<file path="src/rtl/ili_spi_byte_tx_if.sv">
// rtl/ili_spi_byte_tx_if.sv - sequencer-to-transmitter byte request handshake
interface ili_spi_byte_tx_if #(
    parameter int DATA_W = 8
);
    logic              i_send;
    logic [DATA_W-1:0] i_data;
    logic              i_dc;
    logic              i_hold_cs;
    logic              o_busy;
    logic              o_sent;

    modport master (
        output i_send, i_data, i_dc, i_hold_cs,
        input  o_busy, o_sent
    );

    modport slave (
        input  i_send, i_data, i_dc, i_hold_cs,
        output o_busy, o_sent
    );
endinterface

</file>
<file path="src/rtl/ili_spi_byte_tx.sv">
// rtl/ili_spi_byte_tx.sv - ILI9341 mode-0 SPI byte transmitter with CS hold
module ili_spi_byte_tx #(
    parameter int CLK_DIV = 2,
    parameter int DATA_W  = 8
) (
    input  logic              clk,
    input  logic              rst,
    ili_spi_byte_tx_if.slave  bus,
    output logic              o_sclk,
    output logic              o_mosi,
    output logic              o_dc,
    output logic              o_cs_n
);
    localparam int HW = $clog2(CLK_DIV + 1);
    localparam int BW = $clog2(DATA_W);
    localparam logic [HW-1:0] HALF_LAST = HW'(CLK_DIV - 1);
    localparam logic [BW-1:0] BIT_LAST  = BW'(DATA_W - 1);

    localparam logic [1:0] ST_IDLE  = 2'd0;
    localparam logic [1:0] ST_SHIFT = 2'd1;
    localparam logic [1:0] ST_TAIL  = 2'd2;
    localparam logic [1:0] ST_DONE  = 2'd3;

    logic [1:0]        state;
    logic [DATA_W-1:0] shreg;
    logic [BW-1:0]     bit_cnt;
    logic [HW-1:0]     half_cnt;
    logic              phase;
    logic              dc_reg;
    logic              hold_flag;

    always_ff @(posedge clk or negedge rst) begin
        if (!rst) begin
            state     <= ST_IDLE;
            shreg     <= '0;
            bit_cnt   <= '0;
            half_cnt  <= '0;
            phase     <= 1'b0;
            dc_reg    <= 1'b1;
            hold_flag <= 1'b0;
        end else begin
            case (state)
                ST_IDLE: begin
                    if (bus.i_send) begin
                        shreg     <= bus.i_data;
                        dc_reg    <= bus.i_dc;
                        hold_flag <= bus.i_hold_cs;
                        bit_cnt   <= BIT_LAST;
                        half_cnt  <= '0;
                        phase     <= 1'b0;
                        state     <= ST_SHIFT;
                    end else if (!bus.i_hold_cs) begin
                        hold_flag <= 1'b0;
                    end
                end
                ST_SHIFT: begin
                    if (half_cnt == HALF_LAST) begin
                        half_cnt <= '0;
                        if (!phase) begin
                            phase <= 1'b1;
                        end else begin
                            phase <= 1'b0;
                            // The last bit is not shifted out so MOSI keeps bit 0 through TAIL and IDLE
                            if (bit_cnt == '0) begin
                                state <= ST_TAIL;
                            end else begin
                                shreg   <= {shreg[DATA_W-2:0], 1'b0};
                                bit_cnt <= bit_cnt - BW'(1);
                            end
                        end
                    end else begin
                        half_cnt <= half_cnt + HW'(1);
                    end
                end
                ST_TAIL: begin
                    if (half_cnt == HALF_LAST) begin
                        half_cnt <= '0;
                        state    <= ST_DONE;
                    end else begin
                        half_cnt <= half_cnt + HW'(1);
                    end
                end
                ST_DONE: state <= ST_IDLE;
                default: state <= ST_IDLE;
            endcase
        end
    end

    assign bus.o_busy = (state != ST_IDLE);
    assign bus.o_sent = (state == ST_DONE);
    assign o_sclk     = (state == ST_SHIFT) && phase;
    assign o_mosi     = shreg[DATA_W-1];
    assign o_dc       = dc_reg;
    assign o_cs_n     = (state == ST_IDLE) ? !hold_flag : 1'b0;
endmodule

</file>
<file path="src/flat_wrapper.sv">
// flat-port wrapper written by rule: the top's interface ports become plain ports
module ili_spi_byte_tx_flat 
#(
    parameter int CLK_DIV = 2,
    parameter int DATA_W  = 8
)
  (clk, rst, o_sclk, o_mosi, o_dc, o_cs_n, bus_i_send, bus_i_data, bus_i_dc, bus_i_hold_cs, bus_o_busy, bus_o_sent);
  ili_spi_byte_tx_if #(.DATA_W(DATA_W)) bus_i ();
  input  logic clk;
  input  logic rst;
  output logic o_sclk;
  output logic o_mosi;
  output logic o_dc;
  output logic o_cs_n;
  input wire logic [$bits(bus_i.i_send)-1:0] bus_i_send;
  input wire logic [$bits(bus_i.i_data)-1:0] bus_i_data;
  input wire logic [$bits(bus_i.i_dc)-1:0] bus_i_dc;
  input wire logic [$bits(bus_i.i_hold_cs)-1:0] bus_i_hold_cs;
  output wire logic [$bits(bus_i.o_busy)-1:0] bus_o_busy;
  output wire logic [$bits(bus_i.o_sent)-1:0] bus_o_sent;
  assign bus_i.i_send = bus_i_send;
  assign bus_i.i_data = bus_i_data;
  assign bus_i.i_dc = bus_i_dc;
  assign bus_i.i_hold_cs = bus_i_hold_cs;
  assign bus_o_busy = bus_i.o_busy;
  assign bus_o_sent = bus_i.o_sent;
  ili_spi_byte_tx #(.CLK_DIV(CLK_DIV), .DATA_W(DATA_W)) u_core (.clk(clk), .rst(rst), .bus(bus_i), .o_sclk(o_sclk), .o_mosi(o_mosi), .o_dc(o_dc), .o_cs_n(o_cs_n));
endmodule
</file>
<file path="config.mk">
export PLATFORM = asap7
export DESIGN_NAME = ili_spi_byte_tx_flat
export DESIGN_NICKNAME = d
export VERILOG_FILES = /design/src/rtl/ili_spi_byte_tx_if.sv /design/src/rtl/ili_spi_byte_tx.sv /design/src/flat_wrapper.sv
export SDC_FILE = /design/constraint.sdc
export NUM_CORES = 1
export LEC_CHECK = 0
export ABC_AREA = 1
export BUFFER_PORTS_ARGS = -buffer_cell BUFx4_ASAP7_75t_R
export CELL_PAD_IN_SITES_DETAIL_PLACEMENT = 1
export CELL_PAD_IN_SITES_GLOBAL_PLACEMENT = 1
export CORE_MARGIN = 1
export CORE_UTILIZATION = 32
export CORNER = TC
export DETAILED_ROUTE_END_ITERATION = 10
export PLACE_DENSITY = 0.69
export SLEW_MARGIN = 25
export SYNTH_ARGS = -nofsm -noshare
export SYNTH_HDL_FRONTEND = slang
export SYNTH_SLANG_ARGS = --single-unit
</file>
<file path="constraint.sdc">
# times in ps, capacitances in fF
create_clock -name clk -period 370 [get_ports clk]
set_input_delay 74 -clock clk [delete_from_list [all_inputs] [get_ports clk]]
set_output_delay 74 -clock clk [all_outputs]
set_load 0.5 [all_outputs]
</file>
==> results.sh, run 1 <==
export IMPL_status="complete, no violations"
export IMPL_syn_area_per_cell_um2=0.136
export IMPL_nets=187
export IMPL_multiInputGateArea_um2=10.0
export IMPL_grt_first_pass_wirelength_um=603
export IMPL_cap_violations=0
export IMPL_fin_util_pct=41.0
export IMPL_period_needed_ps=318
export IMPL_post_route_period_util_pct=86.0
export IMPL_grt_pass1_vias=1261
export IMPL_rsz0062_at_grt="no"
export IMPL_cts_made_buffers=3
export IMPL_fin_ws_ps=51.8
export IMPL_max_stage_delay_ps=89
export IMPL_setup_viol=0
export IMPL_power_density_nw_per_um2=19000
export IMPL_dp_hpwl_um=273
export IMPL_ioPinCount=19
export IMPL_synth_seq_cells=18
export IMPL_synthCells=136
export IMPL_avgViaCountPerCell=5.57
export IMPL_diodes=0
export IMPL_cts_setup_buffers=0
export IMPL_cts_resized=0
export IMPL_antenna_left=0
export IMPL_die_area_um2=92.1
export IMPL_die_height_um=9.60
export IMPL_cp_cell_sequence="INVx1 > NAND2x1 > NOR2x1 > BUFx4"
export IMPL_cts_sinks=18
export IMPL_r2r_start="u_core.state[1]"
export IMPL_cts_hold_buf=0
export IMPL_tns_ps=0
export IMPL_rr_worst_depth=7
export IMPL_cts_max_path_buffers=2
export IMPL_crit_path_top_delay_cell="DFFASRHQNx1"
export IMPL_synth_area_um2=18.5
export IMPL_insertion_delay_ps=46
export IMPL_num_fill_cells=350
export IMPL_pre_cts_slack_ps=82.2
export IMPL_hold_violations=0
export IMPL_max_vdd_ir_drop_mv=3.95
export IMPL_worst_setup_path_start_kind="flop"
export IMPL_grt_start_max_net_pins=19
export IMPL_routed_wl_um=360
export IMPL_timing_hold_ws_ps=27.4
export IMPL_crit_path_max_fanout=7
export IMPL_critPathBufInv=2
export IMPL_cts_root_buf="BUFx2"
export IMPL_reg2reg_slack_ps=83
export IMPL_wl_per_cell_um=1.59
export IMPL_area_delta_synth_final_pct=22.2
export IMPL_crit_type="flop to output pin"
export IMPL_hp_class="input pin to asynchronous set/reset pin"
export IMPL_rows=27
export IMPL_routed_via_count=1259
export IMPL_h_tree_depth=1
export IMPL_wl_m2_um=142
export IMPL_seqCellArea_um2=6.82
export IMPL_grt_overflow=0
export IMPL_skew_ps=4.18
export IMPL_yosysWarnings=1
export IMPL_drv_slew=0
export IMPL_power_leakage_nw=13.5
export IMPL_cp_top_family="flip-flops"
export IMPL_drive_above_1_share_pct=18.6
export IMPL_route_detailed_drc=0
export IMPL_track_usage_pct=5.31
export IMPL_worst_slew_pin_slew_ps=149
export IMPL_yosys_area_top_type="DFFASRHQNx1"
export IMPL_relSlewSlack_pct=53.4
export IMPL_core_area_um2=55.1
export IMPL_end_kind="output pin"
export IMPL_gp_congestion=0.495
export IMPL_cts_tree="built"
export IMPL_wl_m4_um=22
export IMPL_first_iter_violations=10
export IMPL_start_util_pct=33.5
export IMPL_ys_types=19
export IMPL_worstPathRequired_ps=296
export IMPL_portBuffers=18
export IMPL_clk_pin_slew_ps=32
export IMPL_fmax_mhz=3140
export IMPL_drtPass1Iterations=3
export IMPL_dr_wl_m3_um=181
export IMPL_cp_arrival_ps=244
export IMPL_r2r_end="u_core.bit_cnt[2]"
export IMPL_yosys_top_cells_area="DFFASRHQNx1 (37%), OAI21x1 (20%), NAND3x1 (9.6%)"
export IMPL_die_w_um=9.60
export IMPL_synth_top_area_share_pct=36.9
export IMPL_seq_area_frac_synth_pct=36.9
[cells by family (layout without fill, tap and decap cells)]
| kind of cell | count (synthesis) | in the layout | share of synthesized area, % |
|---|---|---|---|
| other | 1 | 18 | 0.237 |
| flip-flops | 18 | 18 | 36.9 |
| AO/OA/AOI/OAI | 40 | 40 | 25.6 |
| buffers and inverters | 27 | 46 | 8.60 |
| AND/OR/NAND/NOR | 50 | 50 | 28.7 |
[state kept, by name, indices dropped and copies added (netlist names)]
signal / count
u_core.phase: 1
u_core.state: 2
u_core.shreg: 8
u_core.o_dc: 1
u_core.hold_flag: 1
u_core.half_cnt: 2
u_core.bit_cnt: 3
[worst max-delay path by stage]
stage	startpoint	endpoint	slack, ps	depth (start not counted)
global placement	u_core.state[1]	u_core.shreg[4]	85	5
detailed placement	u_core.state[1]	u_core.shreg[4]	82	5
CTS	u_core.state[0]	o_sclk	49	4
floorplan	u_core.state[0]	u_core.bit_cnt[0]	118	5
global route	u_core.state[0]	o_sclk	39	4
finish	u_core.state[0]	o_sclk	52	4
[final cells by class]
cell class | count | share of cell area, %
tie | 18 | 3.49
inverter | 22 | 4.65
multi-input combinational | 90 | 44.4
timing repair buffer | 21 | 9.30
tap | 54 | 6.98
clock buffer | 3 | 0.969
sequential | 18 | 30.2
[layer usage]
metal  track usage [%]  share of wire [%]  up-vias
M1                   -                  -      491
M2                11.8                 39      713
M3                10.6                 50       41
M4                1.64                6.1       14
M5                1.91                3.6        0
M6                   0                  0        0
M7                   0                  0        -
[through the flow]
stage	instances	total power [mW]	instance area [um^2]
after CTS	226	0.433	22.6
after detailed placement	223	0.406	22.4
final	226	0.429	22.6
after floorplan	153	0.366	19.2
after global placement	223	0.402	22.4
after global routing	226	0.450	22.6
[power by group]
part	internal (mW)	total [mW]	switching (mW)	leakage, nW
clock	0.00849	0.0261	0.0177	0.205
sequential	0.0933	0.123	0.0295	3.08
combinational	0.0982	0.280	0.182	10.2
total	0.200	0.429	0.229	13.5
[layout by cell type (no fill, tap or decap)]
master       netlist  layout
OAI21x1           32      32
INVx1             20      20
NAND2x1           19      19
BUFx4              0      18
DFFASRHQNx1       18      18
TIEHIx1            1      18
NOR2x1            11      11
NAND3x1           11      11
AND2x2             4       4
AOI21x1            4       4
AND3x1             3       3
AOI22x1            3       3
BUFx2              1       3
BUFx3              2       3
INVx5              1       1
NOR2x2             1       1
INVx3              1       1
NAND2x2            1       1
AO21x1             1       1
[synthesized netlist by cell type (all sizes together)]
library cell	instances
BUF	5
AO21	1
INV	22
OAI21	32
DFFASRHQN	18
NOR2	12
AOI22	3
AOI21	4
AND3	3
AND2	4
NAND2	20
NAND3	11
TIEHI	1
Power figures use the tool's default switching activity.
==> inputs of run 2 (changes only) <==
REMOVE_ABC_BUFFERS = 1   (was not set)
clock period = 386 ps   (was 370 ps; I/O delays follow)
==> run 2 against run 1 <==
Effect of this change: register-to-register slack gained 14 ps; setup slack better by 11 ps; global-route usage down 0.089 points; critical path depth decreased by 1; clock-buffer cell count did not move; utilization did not move; sequential share of layout area is the same; critical endpoint unchanged; largest cell class unchanged; highest routed layer unchanged.
==> results.sh, run 2 (synthesized netlist as in run 1, its figures left out) <==
export IMPL_grtUsagem3_pct=10.7
export IMPL_m2_usage_pct=11.4
export IMPL_routed_wl_um=355
export IMPL_post_route_period_util_pct=83.7
export IMPL_cts_setup_buffers=0
export IMPL_grt_first_pass_wirelength_um=584
export IMPL_crit_path_max_fanout=7
export IMPL_cts_resized=0
export IMPL_gp_congestion=0.500
export IMPL_drv_slew=0
export IMPL_grt_pass1_vias=1225
export IMPL_relSlewSlack_pct=54.1
export IMPL_core_area_um2=55.1
export IMPL_power_leakage_nw=13.5
export IMPL_hold_violations=0
export IMPL_drive_above_1_share_pct=18.6
export IMPL_rsz0062_at_grt="no"
export IMPL_cts_sinks=18
export IMPL_hp_class="input pin to asynchronous set/reset pin"
export IMPL_worst_slew_pin_slew_ps=147
export IMPL_cp_top_family="flip-flops"
export IMPL_diodes=0
export IMPL_cts_tree="built"
export IMPL_status="complete, no violations"
export IMPL_portBuffers=18
export IMPL_antenna_left=0
export IMPL_rows=27
export IMPL_top_register="u_core.shreg"
export IMPL_max_vdd_ir_drop_mv=4.07
export IMPL_grt_start_max_net_pins=19
export IMPL_cts_root_buf="BUFx2"
export IMPL_dpl_cell_area_um2=22.4
export IMPL_avgViaCountPerCell=5.50
export IMPL_reg_top3="u_core.shreg: 8 flops, u_core.bit_cnt: 3 flops"
export IMPL_power_total_uw=410
export IMPL_grt_busiest_layer="M2"
export IMPL_final_common_cell="OAI21x1"
export IMPL_route_detailed_drc=0
export IMPL_first_iter_violations=19
export IMPL_reg2reg_slack_ps=96
export IMPL_r2r_end="u_core.bit_cnt[2]"
export IMPL_cts_hold_buf=0
export IMPL_dp_cells=223
export IMPL_timing_hold_ws_ps=32.3
export IMPL_grt_overflow=0
export IMPL_die_w_um=9.60
export IMPL_cp_arrival_ps=246
export IMPL_pre_cts_slack_ps=98.5
export IMPL_routed_via_count=1242
export IMPL_instances_no_fill=226
export IMPL_fmax_mhz=3090
export IMPL_nets=187
export IMPL_die_area_um2=92.1
export IMPL_tns_ps=0
export IMPL_period_needed_ps=323
export IMPL_crit_type="flop to output pin"
export IMPL_rr_worst_depth=7
export IMPL_wl_per_cell_um=1.57
export IMPL_critPathBufInv=1
export IMPL_h_tree_depth=1
export IMPL_cp_cell_sequence="NAND2x1 > NOR2x1 > BUFx4"
export IMPL_drtPass1Iterations=2
export IMPL_fin_ws_ps=62.9
export IMPL_skew_ps=3.75
export IMPL_worstPathRequired_ps=309
export IMPL_insertion_delay_ps=45
export IMPL_num_fill_cells=365
export IMPL_max_stage_delay_ps=97
export IMPL_area_delta_synth_final_pct=22.2
export IMPL_cap_violations=0
export IMPL_post_route_cell_area_um2=22.6
export IMPL_r2r_start="u_core.state[1]"
export IMPL_use_m4_pct=1.64
export IMPL_setup_viol=0
export IMPL_start_util_pct=33.5
export IMPL_cts_max_path_buffers=2
export IMPL_clk_pin_slew_ps=31
export IMPL_die_height_um=9.60
export IMPL_power_density_nw_per_um2=18200
export IMPL_mostFrequentLayoutCells="OAI21x1 (32), INVx1 (20), NAND2x1 (19)"
export IMPL_cts_made_buffers=3
export IMPL_dp_hpwl_um=287
export IMPL_worst_setup_path_start_kind="flop"
export IMPL_track_usage_pct=5.22
export IMPL_fin_util_pct=41.0
export IMPL_crit_path_top_delay_cell="DFFASRHQNx1"
export IMPL_largest_reg_flops=8
export IMPL_ioPinCount=19
export IMPL_end_kind="output pin"
[run 2: how the worst max path moves through the flow]
stage / from / cells past startpoint / to
final: u_core.state[1] / 3 / o_sclk
after global routing: u_core.state[1] / 3 / o_sclk
after CTS: u_core.state[1] / 3 / o_sclk
after detailed placement: u_core.state[1] / 7 / u_core.bit_cnt[2]
after global placement: u_core.state[1] / 7 / u_core.bit_cnt[2]
after floorplan: u_core.state[0] / 5 / u_core.bit_cnt[2]
[run 2: area by class of cell]
type / count / area, um^2 / share of cell area [%]
Multi-Input combinational cell: 90 / 10.0 / 44.4
Tap cell: 54 / 1.57 / 6.98
Tie cell: 18 / 0.787 / 3.49
Clock buffer: 3 / 0.219 / 0.969
Inverter: 22 / 1.05 / 4.65
Timing Repair Buffer: 21 / 2.10 / 9.30
Sequential cell: 18 / 6.82 / 30.2
[run 2: layer usage]
layer	routed length, um	up-vias
M1	-	491
M2	144	697
M3	176	43
M4	24	11
M5	9	0
M6	0	0
M7	0	-
[run 2: where the power goes]
part / leakage [nW] / internal, mW / switching (mW) / total (mW)
Clock: 0.205 / 0.00814 / 0.0169 / 0.0250
Sequential: 3.08 / 0.0894 / 0.0261 / 0.116
Combinational: 10.2 / 0.0941 / 0.175 / 0.270
Total: 13.5 / 0.192 / 0.219 / 0.410
==> inputs of run 3 (changes only) <==
clock period = 310 ps   (was 386 ps; I/O delays follow)
==> run 3 against run 2 <==
Effect of this change: cell count rose by 2.2%; critical path depth did not move; utilization rose by 1.1 points; critical path type unchanged; non-clock buffer count grew 4; largest cell class unchanged; register-to-register slack got worse by 67 ps; sequential share of layout area fell by 0.76 points; clock skew is 1.6 ps higher; setup slack worse by 36 ps; final area up 2.6%; highest routed layer unchanged; clock power is 72% higher; power increased by 30%; first-iteration DRC count is 26% lower.
==> results.sh, run 3 (synthesized netlist as in run 1, its figures left out) <==
export IMPL_ioPinCount=19
export IMPL_clk_pin_slew_ps=34
export IMPL_worst_slew_pin_slew_ps=109
export IMPL_cap_violations=0
export IMPL_skew_ps=5.37
export IMPL_track_usage_pct=5.19
export IMPL_portBuffers=18
export IMPL_routed_wl_um=342
export IMPL_cts_sinks=18
export IMPL_crit_type="flop to output pin"
export IMPL_cts_max_path_buffers=2
export IMPL_dpl_cell_area_um2=22.4
export IMPL_core_area_um2=55.1
export IMPL_cts_hold_buf=0
export IMPL_hold_violations=0
export IMPL_largest_reg_flops=8
export IMPL_post_route_cell_area_um2=23.2
export IMPL_num_fill_cells=359
export IMPL_mostFrequentLayoutCells="OAI21x1 (32), INVx1 (20), NAND2x1 (19)"
export IMPL_hp_class="input pin to asynchronous set/reset pin"
export IMPL_grt_first_pass_wirelength_um=583
export IMPL_routed_via_count=1213
export IMPL_insertion_delay_ps=47
export IMPL_cts_tree="built"
export IMPL_r2r_start="u_core.state[1]"
export IMPL_fin_ws_ps=27.4
export IMPL_cts_resized=0
export IMPL_final_common_cell="OAI21x1"
export IMPL_die_height_um=9.60
export IMPL_fmax_mhz=3540
export IMPL_h_tree_depth=1
export IMPL_pre_cts_slack_ps=20.4
export IMPL_route_detailed_drc=0
export IMPL_worst_setup_path_start_kind="flop"
export IMPL_end_kind="output pin"
export IMPL_first_iter_violations=14
export IMPL_power_total_uw=533
export IMPL_p_clk_share_pct=8.1
export IMPL_power_density_nw_per_um2=23000
export IMPL_p_seq_share_pct=26.3
export IMPL_rows=27
export IMPL_reg2reg_slack_ps=29
export IMPL_die_w_um=9.60
export IMPL_grt_start_max_net_pins=19
export IMPL_cts_made_buffers=3
export IMPL_avgViaCountPerCell=5.25
export IMPL_rsz0062_at_grt="no"
export IMPL_die_area_um2=92.1
export IMPL_start_util_pct=33.5
export IMPL_startpoint="u_core.state[1]"
export IMPL_grt_pass1_vias=1300
export IMPL_relSlewSlack_pct=65.9
export IMPL_reg_top3="u_core.shreg: 8 flops, u_core.bit_cnt: 3 flops"
export IMPL_wl_per_cell_um=1.48
export IMPL_gp_congestion=0.494
export IMPL_top_register="u_core.shreg"
export IMPL_timing_hold_ws_ps=13.9
export IMPL_dp_cells=224
export IMPL_post_route_period_util_pct=91.2
export IMPL_drtPass1Iterations=3
export IMPL_crit_path_max_fanout=5
export IMPL_dp_hpwl_um=272
export IMPL_diodes=0
export IMPL_nets=191
export IMPL_period_needed_ps=283
export IMPL_cp_arrival_ps=221
export IMPL_area_delta_synth_final_pct=25.3
export IMPL_comb_power_share_pct=65.6
export IMPL_status="complete, no violations"
export IMPL_switching_share_pct=51.3
export IMPL_max_vdd_ir_drop_mv=4.01
export IMPL_antenna_left=0
export IMPL_cp_endpoint="o_sclk"
export IMPL_drive_above_1_share_pct=20.9
export IMPL_drv_slew=0
export IMPL_setup_viol=0
export IMPL_power_switching_uw=274
export IMPL_worstPathRequired_ps=248
export IMPL_power_leakage_nw=14.3
export IMPL_cts_root_buf="BUFx2"
export IMPL_intPower_uw=260
export IMPL_rr_worst_depth=7
export IMPL_r2r_end="u_core.shreg[6]"
export IMPL_grt_overflow=0
export IMPL_instances_no_fill=231
[run 3: cell types whose count changed in the layout (fill, tap and decap cells not counted), sizes merged]
| cell | delta |
|---|---|
| BUF | +5 |
[run 3: how the worst min path moves through the flow]
| stage | slack, ps | startpoint | to | depth (start not counted) |
|---|---|---|---|---|
| after floorplan | 35 | rst | u_core.o_dc | 0 |
| after CTS | 13 | rst | u_core.shreg[4] | 1 |
| after global placement | 58 | u_core.hold_flag | u_core.hold_flag | 1 |
| final | 14 | rst | u_core.shreg[4] | 1 |
| after detailed placement | 57 | u_core.hold_flag | u_core.hold_flag | 1 |
| after global routing | 11 | rst | u_core.shreg[4] | 1 |
[run 3: timing repair]
action / CTS / global route
endpoints found under the hold margin: 0 / 0
endpoints found under the setup margin: 1 / 0
setup buffers: 3 / 0
[run 3: critical path, stage by stage, from the launching register on]
cell and delay, ps:
DFFASRHQNx1 83, NAND2x1 44, NOR2x1 17, BUFx4 28
[run 3: layout make-up]
cell class	count	area (um^2)	area share, %
clock buffer	4	0.394	1.70
inverter	22	1.05	4.53
multi-input combinational	90	10.0	43.3
sequential	18	6.82	29.5
tap	54	1.57	6.80
tie	18	0.787	3.40
timing repair buffer	25	2.51	10.8
[run 3: through the flow]
step	setup TNS, ps	utilization (%)
3_3_place_gp	0	40.7
3_5_place_dp	0	40.7
4_1_cts	0	42.0
6_report	0	42.0
2_1_floorplan	-346	-
5_1_grt	0	42.0
[run 3: power groups by stage]
stage                     Clock, mW  Sequential (mW)  Combinational (mW)
after floorplan                   0            0.151               0.268
after global placement            0            0.149               0.333
after detailed placement          0            0.149               0.338
after CTS                    0.0443            0.141               0.355
after global routing         0.0462            0.143               0.372
final                        0.0430            0.140               0.350
[run 3: layer usage]
metal	track usage, %	up-vias	wire length, um
M1	-	500	-
M2	11.0	668	137
M3	10.7	34	171
M4	1.46	11	19
M5	2.10	0	13
M6	0	0	0
M7	0	-	0
